`src/rtl/scd_pkg.sv`:
```
// Shared definitions for the fetch/decode slice: opcode map, instruction field
// positions and the fetch FSM state type.
package scd_pkg;

   localparam logic [3:0] OP_ADD = 4'h0;
   localparam logic [3:0] OP_SUB = 4'h1;
   localparam logic [3:0] OP_AND = 4'h2;
   localparam logic [3:0] OP_OR  = 4'h3;
   localparam logic [3:0] OP_XOR = 4'h4;
   localparam logic [3:0] OP_SHL = 4'h5;
   localparam logic [3:0] OP_SHR = 4'h6;
   localparam logic [3:0] OP_CMP = 4'h7;
   localparam logic [3:0] OP_LD  = 4'h8;
   localparam logic [3:0] OP_ST  = 4'h9;
   localparam logic [3:0] OP_JMP = 4'hA;
   localparam logic [3:0] OP_JZ  = 4'hB;
   localparam logic [3:0] OP_SPC = 4'hC;
   localparam logic [3:0] OP_WPC = 4'hD;
   localparam logic [3:0] OP_MOV = 4'hE;
   localparam logic [3:0] OP_LDI = 4'hF;

   // Fixed 16-bit instruction layout
   localparam int OPC_HI = 15;
   localparam int OPC_LO = 12;
   localparam int RD_HI  = 11;
   localparam int RD_LO  = 8;
   localparam int RA_HI  = 7;
   localparam int RA_LO  = 4;
   localparam int RB_HI  = 3;
   localparam int RB_LO  = 0;
   localparam int IMM_HI = 7;
   localparam int IMM_LO = 0;

   typedef enum logic [1:0] {
      FETCH = 2'd0,
      HOLD  = 2'd1,
      DRAIN = 2'd2
   } fetch_state_t;

endpackage

```
`src/rtl/instr_fetch.sv`:
```
// Fetch stage: owns the PC, issues imem requests, latches words into the IR and
// handles control-path redirects without ever abandoning an outstanding request.
module instr_fetch
   import scd_pkg::*;
#(
   parameter int              PC_W     = 8,
   parameter int              INSTR_W  = 16,
   parameter logic [PC_W-1:0] RESET_PC = '0
) (
   input  logic               clk,
   input  logic               rst_n,
   output logic               imem_req,
   output logic [PC_W-1:0]    imem_addr,
   input  logic               imem_ack,
   input  logic [INSTR_W-1:0] imem_rdata,
   output logic               ir_valid,
   input  logic               ir_ready,
   output logic [3:0]         ir_opcode,
   output logic [3:0]         ir_rd,
   output logic [3:0]         ir_ra,
   output logic [3:0]         ir_rb,
   output logic [7:0]         ir_imm,
   output logic [PC_W-1:0]    ir_pc,
   output logic [PC_W-1:0]    link_pc,
   input  logic               redirect,
   input  logic [PC_W-1:0]    redirect_pc
);

   fetch_state_t       state_q, state_d;
   logic [PC_W-1:0]    pc_q, pc_d;
   logic [PC_W-1:0]    drain_addr_q, drain_addr_d;
   logic [INSTR_W-1:0] ir_q, ir_d;
   logic [PC_W-1:0]    ir_pc_q, ir_pc_d;
   logic               ir_valid_q, ir_valid_d;

   always_comb begin
      state_d      = state_q;
      pc_d         = pc_q;
      drain_addr_d = drain_addr_q;
      ir_d         = ir_q;
      ir_pc_d      = ir_pc_q;
      ir_valid_d   = ir_valid_q;
      case (state_q)
         FETCH: begin
            if (redirect) begin
               pc_d       = redirect_pc;
               ir_valid_d = 1'b0;
               // Unanswered request must still be completed at its old address
               if (!imem_ack) begin
                  state_d      = DRAIN;
                  drain_addr_d = pc_q;
               end
            end else if (imem_ack) begin
               ir_d       = imem_rdata;
               ir_pc_d    = pc_q;
               pc_d       = pc_q + 1'b1;
               ir_valid_d = 1'b1;
               state_d    = HOLD;
            end
         end
         HOLD: begin
            if (redirect) begin
               pc_d       = redirect_pc;
               ir_valid_d = 1'b0;
               state_d    = FETCH;
            end else if (ir_ready) begin
               ir_valid_d = 1'b0;
               state_d    = FETCH;
            end
         end
         DRAIN: begin
            if (redirect) pc_d = redirect_pc;
            if (imem_ack) state_d = FETCH;
         end
         default: state_d = FETCH;
      endcase
   end

   always_ff @(posedge clk) begin
      if (!rst_n) begin
         state_q      <= FETCH;
         pc_q         <= RESET_PC;
         drain_addr_q <= '0;
         ir_q         <= '0;
         ir_pc_q      <= '0;
         ir_valid_q   <= 1'b0;
      end else begin
         state_q      <= state_d;
         pc_q         <= pc_d;
         drain_addr_q <= drain_addr_d;
         ir_q         <= ir_d;
         ir_pc_q      <= ir_pc_d;
         ir_valid_q   <= ir_valid_d;
      end
   end

   // Request is suppressed while reset is held so a pending transaction is dropped
   assign imem_req  = rst_n & (state_q != HOLD);
   assign imem_addr = (state_q == DRAIN) ? drain_addr_q : pc_q;

   assign ir_valid  = ir_valid_q;
   assign ir_opcode = ir_q[OPC_HI:OPC_LO];
   assign ir_rd     = ir_q[RD_HI:RD_LO];
   assign ir_ra     = ir_q[RA_HI:RA_LO];
   assign ir_rb     = ir_q[RB_HI:RB_LO];
   assign ir_imm    = ir_q[IMM_HI:IMM_LO];
   assign ir_pc     = ir_pc_q;
   assign link_pc   = ir_pc_q + 1'b1;

endmodule

```
`config.mk`:
```
export PLATFORM = ihp-sg13g2
export DESIGN_NAME = instr_fetch
export DESIGN_NICKNAME = d
export VERILOG_FILES = /design/src/rtl/scd_pkg.sv /design/src/rtl/instr_fetch.sv
export SDC_FILE = /design/constraint.sdc
export NUM_CORES = 1
export LEC_CHECK = 0
export BUFFER_PORTS_ARGS = -buffer_cell sg13g2_buf_1
export CORE_ASPECT_RATIO = 1.5
export CORE_MARGIN = 20
export CORE_UTILIZATION = 58
export CTS_BUF_LIST = sg13g2_buf_4
export DETAILED_ROUTE_END_ITERATION = 12
export HOLD_SLACK_MARGIN = 0.15
export PLACE_DENSITY = 0.9
export SYNTH_ARGS = -nofsm -noshare
export SYNTH_HDL_FRONTEND = slang
export SYNTH_SLANG_ARGS = --single-unit
```
`constraint.sdc`:
```
create_clock -name clk -period 2.1 [get_ports clk]
set_input_delay 0.42 -clock clk [delete_from_list [all_inputs] [get_ports clk]]
set_output_delay 0.42 -clock clk [all_outputs]
set_load 0.005 [all_outputs]
```
After elaboration in Yosys (flattened, before gate mapping)
Cells that the tools add are included.
{ "totals": {"memories": 0, "latch_bits": 0, "mem_bits_ro": 0, "input_bits": 29, "ramBits": 0, "register_bits": 43, "output_inout_bits": 50} }
{ "op_classes": {"reduce_logical": 9, "n_eq_ne": 8, "n_shift": 0, "mux": 17, "multipliers": 0, "n_lt_le_gt_ge": 0, "addsub": 2, "n_bitwise": 3, "div_mod_pow": 0} }
{ "ops": {"columns": ["op", "count"], "rows": [
  ["8-bit two-way mux", 4],
  ["8-bit by 1-bit adder with 8-bit output, second input constant", 2],
  ["8-bit case mux with 2 select lines", 1],
  ["2-bit two-way mux", 6],
  ["3-bit AND reduction", 4],
  ["3-bit != test, second input constant", 3],
  ["2-bit case mux with 3 select lines", 1],
  ["1-bit two-way mux", 4],
  ["2-bit by 1-bit != test with 1-bit output, second input constant", 2],
  ["4-bit AND reduction", 1],
  ["2-bit nonzero test", 2],
  ["2-bit by 1-bit equality test with 1-bit output, second input constant", 1],
  ["2-bit equality test, second input constant", 1],
  ["2-bit logical NOT", 1],
  ["2-bit != test, second input constant", 1],
  ["1-bit NOT", 2],
  ["1-bit case mux with 2 select lines", 1],
  ["2-bit OR reduction", 1],
  ["1-bit AND", 1]
]} }

Logic depth before layout (Yosys ltp)
Gate-level depths: netlist (run 1).
{ "depth": {"ltp_word": 4, "depth_mapped": 8} }

Least setup slack after synthesis (run 1)
Ideal clock, no wire load.
{ "synth_path": {"kind": "input to output", "start": "input port rst_n", "end": "output port imem_req", "setup_slack_ns": 0.769, "cell_stages": 4, "arrival_time_ns": 0.911, "path_buffers": 2, "required_ns": 1.680, "cell_sequence": "buf_1 inv_1 buf_1 a21oi_1"} }
{ "synth_via": {"elab_chain_cells": 1} }
{ "synth_rtl": {"columns": ["element", "line", "rtl"], "rows": [
  ["from (decl)", "instr_fetch.sv:11", "input logic rst_n,"],
  ["1-bit AND", "instr_fetch.sv:98", "assign imem_req = rst_n & (state_q != HOLD);"],
  ["to (decl)", "instr_fetch.sv:12", "output logic imem_req,"]
]} }
No other way between the ends.

Worst setup path after layout (run 1)
{ "layout_path": {"start": "register ir_pc_q[0], in the netlist ir_pc[0]", "end": "output port link_pc[7]"} }
{ "layout_via": {"elab_chain_cells": 1} }
{ "layout_rtl": {"columns": ["element", "line", "rtl"], "rows": [
  ["from (decl)", "instr_fetch.sv:33", "logic [PC_W-1:0] ir_pc_q, ir_pc_d;"],
  ["from (signal assigned)", "instr_fetch.sv:92", "ir_pc_q <= ir_pc_d;"],
  ["8-bit by 1-bit adder with 8-bit output", "instr_fetch.sv:108", "assign link_pc = ir_pc_q + 1'b1;"],
  ["to (decl)", "instr_fetch.sv:24", "output logic [PC_W-1:0] link_pc,"]
]} }
No other way between the ends.

==> run_results.csv, run 1 <==
group,metric,value,unit
cells_and_area,antenna_cells,0,
detailed_routing,drt_iter0_markers,197,
placed_design,hpwlAfterDp,6.902,mm
yosys,syn_area_per_cell,17.92,um^2
global_routing,grt_first_pass_wirelength,12.95,mm
pwr,power_frac_clock,20.6,%
detailed_routing,ant_nets,0,
cells_and_area,final_core_utilization,72.89,%
critical_path,cpLargestDelayFamily,"simple AND/OR/NAND/NOR gates",
pwr,ir_worst_vdd,2.824,mV
clocking,cts_tree,"built",
detailed_routing,wire_per_inst,22.64,um
detailed_routing,drt-pass1-iter-count,4,
critical_path,worstSetupStartpointType,"flip-flop",
clocking,ctsHoldBuffers,0,
pwr,p_switching,0.0003026,W
run_status,status,"complete, no violations",
timing,period_minus_slack,1.627,ns
clocking,cts.htree.levels,3,
timing,rsz0062_at_grt,"false",
timing,finalSetupViolations,0,
critical_path,critPathRequiredTime,1.68,ns
clocking,numClockSinks,43,
global_routing,grt_max_degree,9,
cells_and_area,layout.nets,400,
critical_path,path_class,"flip-flop to output pin",
global_routing,grt_use_total,7.355,%
timing,clock.fmax,0.6146,GHz
die,die_y,146.3,um
critical_path,path_cells,"and4_1 -> nand4_1 -> xnor2_1 -> buf_1",
clocking,insertion_delay,0.23,ns
yosys,yosys_warnings,1,
yosys,ys_seq_area_share,48.17,%
critical_path,endpoint_kind,"output pin",
die,nWellTaps,0,
cells_and_area,drive_above_1_share,4.813,%
clocking,cts_buffers,9,
die,dieArea,16230,um^2
critical_path,arrival,1.21,ns
die,rows,27,
pwr,power_density,324.8,nW/um^2
die,start_util,60.72,%
critical_path,slowest_delay,0.28,ns
hold_path,min_path_type,"flip-flop to flip-flop",
critical_path,worst-path-buf-inv,1,
global_routing,antenna_found_initial,0,
detailed_routing,drc,0,
clocking,cts_post_setup_buffers_inserted,0,
timing,fin_crit_sh,77.48,%
yosys,ys_top_cells_by_area,"dfrbpq_1, mux2_1, and2_1",
clocking,cts_resized,0,
yosys,syn-cell-area,4373,um^2
yosys,synth_top_cell_area_share,48.17,%
placed_design,gp_congestion,0.5593,
clocking,path_clk_slew,0.05,ns
pwr,p_int,0.001402,W
pwr,seqPwrFrac,68.9,%
detailed_routing,totalWireLength,8.467,mm
cells_and_area,area_delta_synth_final,20.04,%
global_routing,gr-total-overflow,0,
timing,fanout_violations,0,
timing,tns,0,ns
pwr,p_leak,144.1,nW
detailed_routing,viasPerCell,5.246,
die,die_x,110.9,um
yosys,synthCells,244,
die,core_area,7201,um^2
critical_path,critPathSlowestCell,"dfrbpq_1",
die,boundaryPins,79,
clocking,cts_buffer_depth,2,
flow_run,max_cap_violations,0,
pwr,comb_power_share,10.4,%
critical_path,crit_path_max_fanout,7,
timing,relSlewSlack,88.23,%
global_routing,grt_pass1_vias,1968,
pwr,swShare,17.75,%
yosys,ys_ff_latch,43,
clocking,cts-root-buf,"buf_4",
yosys,yosysTopAreaCell,"dfrbpq_1",
yosys,yosysUniqueCellTypes,33,
timing,clock_skew,0.003821,ns
detailed_routing,vias,1962,
timing,hold_viol,0,
timing,slew_violations,0,
placed_design,port_buffers,78,
timing,tightest_slew,0.2952,ns
logic make-up (layout without fill, tap and decap cells):
logic type | after synthesis | after routing | share of synthesized area, %
xor+xnor | 7 | 7 | 2.324
other cells | 1 | 43 | 0.1660
simple gates | 89 | 89 | 19.29
mux | 33 | 33 | 13.69
buf+inv | 32 | 120 | 7.759
compound gates | 39 | 39 | 8.588
flops | 43 | 43 | 48.17
state kept, by name (all words and copies together), names as in the netlist:
signal	cells
drain_addr_q	8
ir_pc	8
ir_q	16
ir_valid	1
pc_q	8
state_q	2
tightest hold or removal path, stage by stage, from the launching register on:
cell	delay [ns]
dfrbpq_1	0.19
nand2_1	0.04
a21oi_1	0.05
metal layers:
| metal | part of all wire [%] | global-route usage (%) | wire length [um] | vias to the layer above |
|---|---|---|---|---|
| Metal5 | 0 | 0 | 0 | - |
| Metal4 | 2.1 | 0.02959 | 180 | 0 |
| Metal3 | 41 | 10.12 | 3499 | 35 |
| Metal2 | 57 | 20.65 | 4787 | 854 |
| Metal1 | - | - | - | 1073 |
Yosys cell counts:
cell and count:
a21o_1 1, a21oi_1 21, a21oi_2 1, a221oi_1 2
a22oi_1 1, and2_1 31, and4_1 1, and4_2 1
buf_1 12, buf_2 2, buf_4 3, buf_8 6
dfrbpq_1 43, inv_1 9, mux2_1 33, nand2_1 13
nand2b_1 3, nand2b_2 1, nand3_1 8, nand4_1 3
nor2_1 10, nor2_2 1, nor2b_2 2, nor3_1 2
nor3_2 1, nor4_1 3, nor4_2 2, o21ai_1 13
or2_1 5, or3_1 2, tiehi 1, xnor2_1 5
xor2_1 2
per-stage QoR:
step | cell area (um^2) | setup WS, ns | power, W | instances | hold WS [ns]
floorplan | 4678 | 0.7694 | 0.001318 | 286 | 0.2778
global placement | 5091 | 0.6359 | 0.001361 | 360 | 0.2888
detailed placement | 5091 | 0.5861 | 0.001367 | 360 | 0.2987
CTS | 5249 | 0.4347 | 0.001718 | 374 | 0.3119
global route | 5249 | 0.3550 | 0.001766 | 374 | 0.3277
finish | 5249 | 0.4730 | 0.001705 | 374 | 0.3092
cell usage in the layout, fill, tap and decap left out, types with 3 or more instances in the layout:
cell type,synthesis,final
a21oi_1,21,21
mux2_1,33,33
nand2b_1,3,3
nand4_1,3,3
nor4_1,3,3
xnor2_1,5,5
and2_1,31,31
nand2_1,13,13
buf_4,3,9
nand3_1,8,8
o21ai_1,13,13
or2_1,5,5
dfrbpq_1,43,43
inv_1,9,14
tiehi,1,43
nor2_1,10,10
buf_1,12,97
final timing paths:
| check | from | endpoint | slack, ns | cells past startpoint |
|---|---|---|---|---|
| setup / recovery | ir_pc[0] | link_pc[7] | 0.47 | 4 |
| hold / removal | drain_addr_q[4] | drain_addr_q[4] | 0.31 | 2 |
| setup reg to reg | state_q[1] | ir_q[6] | 0.76 | 6 |
| hold reg to reg | drain_addr_q[4] | drain_addr_q[4] | 0.31 | 2 |
final cells by class:
| type | count | area [um^2] |
|---|---|---|
| timing repair buffer | 97 | 704.0 |
| inverter | 9 | 48.99 |
| multi-input combinational | 168 | 1920 |
| clock inverter | 5 | 27.22 |
| tie | 43 | 312.1 |
| clock buffer | 9 | 130.6 |
| fill | 351 | 1952 |
| sequential | 43 | 2107 |
power groups by stage:
stage	clock network [W]	registers [W]	logic, W
6_report	0.000351	0.00118	0.000178
5_1_grt	0.000391	0.00118	0.000197
4_1_cts	0.000364	0.00118	0.000178
3_5_place_dp	0	0.00119	0.000177
3_3_place_gp	0	0.00119	0.000173
2_1_floorplan	0	0.00118	0.000134
No activity file was read; power rests on OpenSTA's default activity.
==> run 2, diff against run 1 <==
--- a/config.mk
+++ b/config.mk
@@ -5,14 +5,15 @@
 export SDC_FILE = /design/constraint.sdc
 export NUM_CORES = 1
 export LEC_CHECK = 0
+export ABC_AREA = 1
 export BUFFER_PORTS_ARGS = -buffer_cell sg13g2_buf_1
 export CORE_ASPECT_RATIO = 1.5
 export CORE_MARGIN = 20
-export CORE_UTILIZATION = 58
+export CORE_UTILIZATION = 53
 export CTS_BUF_LIST = sg13g2_buf_4
 export DETAILED_ROUTE_END_ITERATION = 12
 export HOLD_SLACK_MARGIN = 0.15
-export PLACE_DENSITY = 0.9
+export PLACE_DENSITY = 0.84
 export SYNTH_ARGS = -nofsm -noshare
 export SYNTH_HDL_FRONTEND = slang
 export SYNTH_SLANG_ARGS = --single-unit
==> constraint.sdc (replaced) <==
create_clock -name clk -period 1.5 [get_ports clk]
set_input_delay 0.3 -clock clk [delete_from_list [all_inputs] [get_ports clk]]
set_output_delay 0.3 -clock clk [all_outputs]
set_load 0.005 [all_outputs]
==> run 2 against run 1 <==
Effect of this change:
- flip-flop and latch count is the same
- clock skew hardly changed
- register-to-register slack worse by 0.43 ns
- worst setup slack worse by 0.35 ns
- power increased by 45%
- clock power grew 38%
- final cell count rose by 8.8%
- largest power group unchanged
- highest routed layer unchanged
==> run_results.csv, run 2 <==
group,metric,value,unit
pwr,p_leak,149.6,nW
clocking,insertion_delay,0.23,ns
cells_and_area,top_register,"ir_q",
yosys,ys_ff_latch,43,
pwr,finalPower,0.002468,W
die,core_area,7201,um^2
critical_path,path_cells,"nand2_2 -> nor3_2 -> nand2_2 -> nor2_2 -> nand2_1 -> xnor2_1 -> buf_1",
hold_path,min_path_type,"input port to flip-flop",
yosys,yosys_warnings,1,
yosys,syn-cell-area,4024,um^2
timing,tightest_slew,0.2029,ns
detailed_routing,drc,0,
cells_and_area,final_common_cell,"buf_1",
cells_and_area,drive_above_1_share,5.897,%
timing,period_minus_slack,1.382,ns
critical_path,cpLargestDelayFamily,"simple AND/OR/NAND/NOR gates",
critical_path,endpoint_kind,"output pin",
global_routing,grt_max_degree,9,
clocking,cts-root-buf,"buf_4",
cells_and_area,layout.nets,433,
critical_path,r2r_end,"ir_q[5]",
global_routing,use_metal4,0,%
clocking,cts.htree.levels,3,
clocking,numClockSinks,43,
global_routing,grt_first_pass_wirelength,12.44,mm
yosys,yosysUniqueCellTypes,26,
detailed_routing,wl_metal2,4.359,mm
timing,clock_skew,0.004176,ns
timing,fanout_violations,0,
clocking,cts_post_setup_buffers_inserted,0,
pwr,power_density,488.3,nW/um^2
detailed_routing,wire_per_inst,19.38,um
detailed_routing,viasPerCell,4.971,
critical_path,worst-path-buf-inv,1,
critical_path,reg2reg_from,"state_q[1]",
critical_path,slowest_delay,0.22,ns
placed_design,gp_congestion,0.5435,
pwr,ir_worst_vdd,3.695,mV
flow_run,max_cap_violations,0,
die,die_y,146.7,um
clocking,ctsHoldBuffers,0,
placed_design,pre_cts_slack,0.1973,ns
critical_path,path_class,"flip-flop to output pin",
hold_path,worstHoldStart,"redirect_pc[6]",
cells_and_area,fill_cells,386,
detailed_routing,totalWireLength,7.888,mm
detailed_routing,ant_nets,0,
critical_path,critPathSlowestCell,"dfrbpq_1",
global_routing,grtUsagemetal2,19.42,%
global_routing,grt_pass1_vias,1958,
run_status,status,"complete, no violations",
die,rows,27,
critical_path,critPathRequiredTime,1.20,ns
hold_path,min_path_cells,3,
yosys,yosysMostFrequentCell,"o21ai_1",
clocking,cts_tree,"built",
critical_path,worstSetupStartpointType,"flip-flop",
global_routing,gr-total-overflow,0,
yosys,ys_top_cells_by_area,"dfrbpq_1, o21ai_1, a21oi_1",
timing,fin_crit_sh,92.12,%
die,dieArea,16310,um^2
yosys,synthCells,274,
detailed_routing,wl_metal3,3.381,mm
yosys,yosysTopAreaCell,"dfrbpq_1",
cells_and_area,antenna_cells,0,
yosys,synthFlopType,"dfrbpq_1",
timing,fin_ws,0.1181,ns
die,boundaryPins,79,
yosys,synth.cells.most_frequent,"o21ai_1, inv_1, a21oi_1",
timing,clock.fmax,0.7237,GHz
critical_path,arrival,1.08,ns
yosys,synth_compound_area_share,22.32,%
critical_path,reg2regPathDepth,8,
critical_path,ff2ff_setup_slack,0.33,ns
yosys,synth_comb_area_leader,"compound AO/OA/AOI/OAI gates",
global_routing,busiest_layer,"Metal2",
detailed_routing,drt-pass1-iter-count,4,
detailed_routing,wl_metal4,147,um
timing,hold_viol,0,
yosys,synth_top_cell_area_share,52.34,%
yosys,yosys.area_share.simple,12.04,%
global_routing,antenna_found_initial,0,
cells_and_area,mostFrequentLayoutCells,"buf_1, inv_1, o21ai_1",
cells_and_area,area_delta_synth_final,25.61,%
critical_path,path_common_cell,"nand2_2",
global_routing,grt_use_total,6.988,%
critical_path,crit_path_max_fanout,4,
hold_path,min_to,"pc_q[6]",
clocking,cts_buffer_depth,2,
detailed_routing,vias,2023,
clocking,path_clk_slew,0.04,ns
global_routing,use_metal3,9.774,%
yosys,synthXorXnorAreaFrac,2.525,%
cells_and_area,largest_reg_flops,16,
yosys,ys_seq_area_share,52.34,%
placed_design,port_buffers,78,
die,start_util,55.88,%
yosys,synthMuxAreaShare,0,%
die,nWellTaps,0,
timing,relSlewSlack,91.91,%
placed_design,hpwlAfterDp,6.462,mm
die,die_x,111.2,um
detailed_routing,drt_iter0_markers,78,
yosys,syn_area_per_cell,14.69,um^2
timing,finalSetupViolations,0,
timing,slew_violations,0,
clocking,cts_buffers,9,
-- run 2: metal layers --
metal   part of all wire, %  vias to the layer above
Metal4                  1.9                        0
Metal5                    0                        -
Metal1                    -                     1132
Metal3                   43                       17
Metal2                   55                      874
-- run 2: tightest hold or removal path, delay by kind of cell --
kind	cells	cell delay, ns
AO/OA/AOI/OAI	1	0.06
buffers and inverters	1	0.05
AND/OR/NAND/NOR	1	0.03
-- run 2: area by class of cell --
type | count | area [um^2] | share of cell area [%]
Multi-Input combinational cell | 162 | 1502 | 29.72
Clock inverter | 5 | 27.22 | 0.5384
Tie cell | 43 | 312.1 | 6.174
Inverter | 47 | 257.6 | 5.097
Clock buffer | 9 | 130.6 | 2.584
Timing Repair Buffer | 98 | 718.5 | 14.21
Sequential cell | 43 | 2107 | 41.67
-- run 2: metrics by stage --
stage               area (um^2)   TNS, ns  utilization (%)  hold slack [ns]  std cells
detailed placement         4879         0            67.75           0.2772        393
global route               5055  -0.01256            70.19           0.2239        407
CTS                        5044         0            70.04           0.2356        407
floorplan                  4329         0                -           0.2713        316
global placement           4879         0            67.75           0.2730        393
finish                     5055         0            70.19           0.2484        407
-- run 2: what timing repair did --
action	4_1_cts	5_1_grt
resized for setup	1	3
pin swaps	0	0
gates cloned	0	0
setup endpoints to repair	2	2
-- run 2: how the worst max path moves through the flow --
| stage | from | to | slack [ns] | cells past startpoint |
|---|---|---|---|---|
| finish | ir_pc[1] | link_pc[7] | 0.12 | 7 |
| global route | ir_pc[2] | link_pc[7] | -0.01 | 7 |
| CTS | ir_pc[1] | link_pc[7] | 0.005 | 7 |
| detailed placement | redirect | ir_q[5] | 0.20 | 9 |
| global placement | ir_pc[1] | link_pc[7] | 0.23 | 7 |
| floorplan | ir_pc[1] | link_pc[7] | 0.40 | 6 |
-- run 2: cell families (layout without fill, tap and decap cells) --
| kind of cell | after synthesis | in the layout |
|---|---|---|
| other | 1 | 43 |
| buffers and inverters | 68 | 159 |
| XOR/XNOR | 7 | 7 |
| AO/OA/AOI/OAI | 98 | 98 |
| flip-flops | 43 | 43 |
| AND/OR/NAND/NOR | 57 | 57 |
-- run 2: power breakdown --
group / internal (W) / total, W / switching [W]
logic: 0.000113 / 0.000286 / 0.000174
clock network: 0.000230 / 0.000486 / 0.000255
registers: 0.00165 / 0.00170 / 0.0000418
==> run 3, diff against run 2 <==
--- a/config.mk
+++ b/config.mk
@@ -9,11 +9,13 @@
 export BUFFER_PORTS_ARGS = -buffer_cell sg13g2_buf_1
 export CORE_ASPECT_RATIO = 1.5
 export CORE_MARGIN = 20
-export CORE_UTILIZATION = 53
+export CORE_UTILIZATION = 40
 export CTS_BUF_LIST = sg13g2_buf_4
+export CTS_CLUSTER_DIAMETER = 40
 export DETAILED_ROUTE_END_ITERATION = 12
 export HOLD_SLACK_MARGIN = 0.15
-export PLACE_DENSITY = 0.84
+export PLACE_DENSITY = 0.66
+export SLEW_MARGIN = 40
 export SYNTH_ARGS = -nofsm -noshare
 export SYNTH_HDL_FRONTEND = slang
 export SYNTH_SLANG_ARGS = --single-unit
==> run 3 against run 2 <==
Effect of this change:
- power is 0.37% higher
- sequential power hardly changed
- flip-flop and latch count stayed put
- routed wire length is 4.6% higher
- combinational power is 1% higher
- sequential share of layout area is 0.14 points lower
- maximum frequency is 0.51% lower
- die area is 22% higher
- global-route usage is 1.1 points lower
- core utilization is 17 points lower
- critical path depth stayed put
- clock skew is 0.0025 ns higher
- critical path type unchanged
==> run_results.csv, run 3 (same netlist as run 2, synthesis figures left out) <==
group,metric,value,unit
die,nWellTaps,0,
clocking,cts_tree,"built",
timing,fin_crit_sh,92.60,%
detailed_routing,wire_per_inst,20.16,um
die,die_y,162.8,um
clocking,numClockSinks,43,
cells_and_area,drive_above_1_share,6.846,%
pwr,power_density,488.0,nW/um^2
placed_design,gp_congestion,0.4806,
clocking,cts-root-buf,"buf_4",
detailed_routing,ant_nets,0,
critical_path,arrival,1.09,ns
clocking,cts_buffers,9,
placed_design,port_buffers,78,
cells_and_area,largest_reg_flops,16,
timing,period_minus_slack,1.389,ns
cells_and_area,final_core_utilization,53.09,%
timing,tightest_slew,0.2032,ns
cells_and_area,fill_cells,598,
detailed_routing,drc,0,
die,rows,31,
global_routing,gr-total-overflow,0,
clocking,cts_buffer_depth,2,
hold_path,min_path_type,"input port to flip-flop",
critical_path,path_class,"flip-flop to output pin",
cells_and_area,top_register,"ir_q",
clocking,cts.htree.levels,3,
timing,relSlewSlack,91.90,%
pwr,ir_worst_vdd,5.077,mV
detailed_routing,totalWireLength,8.247,mm
cells_and_area,stdcell_area,5077,um^2
clocking,path_clk_slew,0.05,ns
detailed_routing,vias,1987,
die,die_x,121.9,um
placed_design,placed_area,4897,um^2
timing,fanout_violations,0,
timing,slew_violations,0,
placed_design,hpwlAfterDp,6.686,mm
critical_path,critPathRequiredTime,1.20,ns
timing,hold_viol,0,
detailed_routing,drt-pass1-iter-count,4,
clocking,cts_post_setup_buffers_inserted,0,
cells_and_area,area_delta_synth_final,26.15,%
die,dieArea,19850,um^2
run_status,status,"complete, no violations",
timing,clock_skew,0.006673,ns
cells_and_area,final_common_cell,"buf_1",
cells_and_area,antenna_cells,0,
flow_run,max_cap_violations,0,
global_routing,grt_max_degree,9,
critical_path,worstSetupStartpointType,"flip-flop",
critical_path,endpoint_kind,"output pin",
global_routing,grt_use_total,5.892,%
cells_and_area,layout.nets,435,
global_routing,grt_pass1_vias,1987,
detailed_routing,drt_iter0_markers,79,
die,core_area,9562,um^2
cells_and_area,mostFrequentLayoutCells,"buf_1, inv_1, o21ai_1",
global_routing,grt_first_pass_wirelength,12.45,mm
timing,finalSetupViolations,0,
die,boundaryPins,79,
die,start_util,42.09,%
critical_path,crit_path_max_fanout,3,
timing,clock.fmax,0.7200,GHz
detailed_routing,viasPerCell,4.858,
pwr,p_leak,290.9,nW
clocking,insertion_delay,0.23,ns
global_routing,antenna_found_initial,0,
run 3: final cells by class:
cell class,instances,area [um^2],share of cell area [%]
Clock buffer,9,130.6,2.573
Sequential cell,43,2108,41.53
Clock inverter,5,27.22,0.5361
Timing Repair Buffer,100,738.5,14.55
Inverter,47,257.6,5.075
Tie cell,43,312.1,6.147
Multi-Input combinational cell,162,1502,29.59
run 3: what timing repair did:
action,CTS,global route
hold buffers,0,0
endpoints found under the setup margin,1,6
endpoints found under the hold margin,0,0
resized for setup,1,5
run 3: through the flow:
step / cells / TNS [ns] / power (W) / worst slack [ns] / hold WS, ns
3_5_place_dp: 395 / 0 / 0.002007 / 0.2194 / 0.2777
3_3_place_gp: 395 / 0 / 0.002000 / 0.2420 / 0.2717
5_1_grt: 409 / -0.02460 / 0.002595 / -0.02460 / 0.2327
2_1_floorplan: 316 / 0 / 0.001884 / 0.3994 / 0.2713
6_report: 409 / 0 / 0.002478 / 0.1110 / 0.2504
4_1_cts: 409 / 0 / 0.002506 / 0.01199 / 0.2374
run 3: power breakdown:
part           internal, W  switching, W  total [W]
clock             0.000231      0.000261   0.000492
sequential         0.00165     0.0000409    0.00170
combinational     0.000115      0.000175   0.000290
total              0.00200      0.000477    0.00248
run 3: worst paths after layout:
path	slack, ns	endpoint	from	cells after the start
worst max register to register	0.34	pc_q[7]	pc_q[0]	7
worst min register to register	0.29	ir_q[9]	ir_q[9]	2
worst max-delay path	0.11	link_pc[7]	ir_pc[2]	7
worst min-delay path	0.25	pc_q[0]	redirect_pc[0]	3
run 3: routing by layer:
layer	wire length, um	GRT usage [%]
Metal2	4865	16.63
Metal3	3278	7.862
Metal4	104	0
Metal5	0	0
run 3: worst max-delay path, stage by stage, from the launching register on:
cell and delay [ns]:
dfrbpq_1 0.22, inv_1 0.08, nor3_2 0.14, nand2_2 0.09, nor2_2 0.09, nand2_1 0.07
xnor2_1 0.10, buf_1 0.08
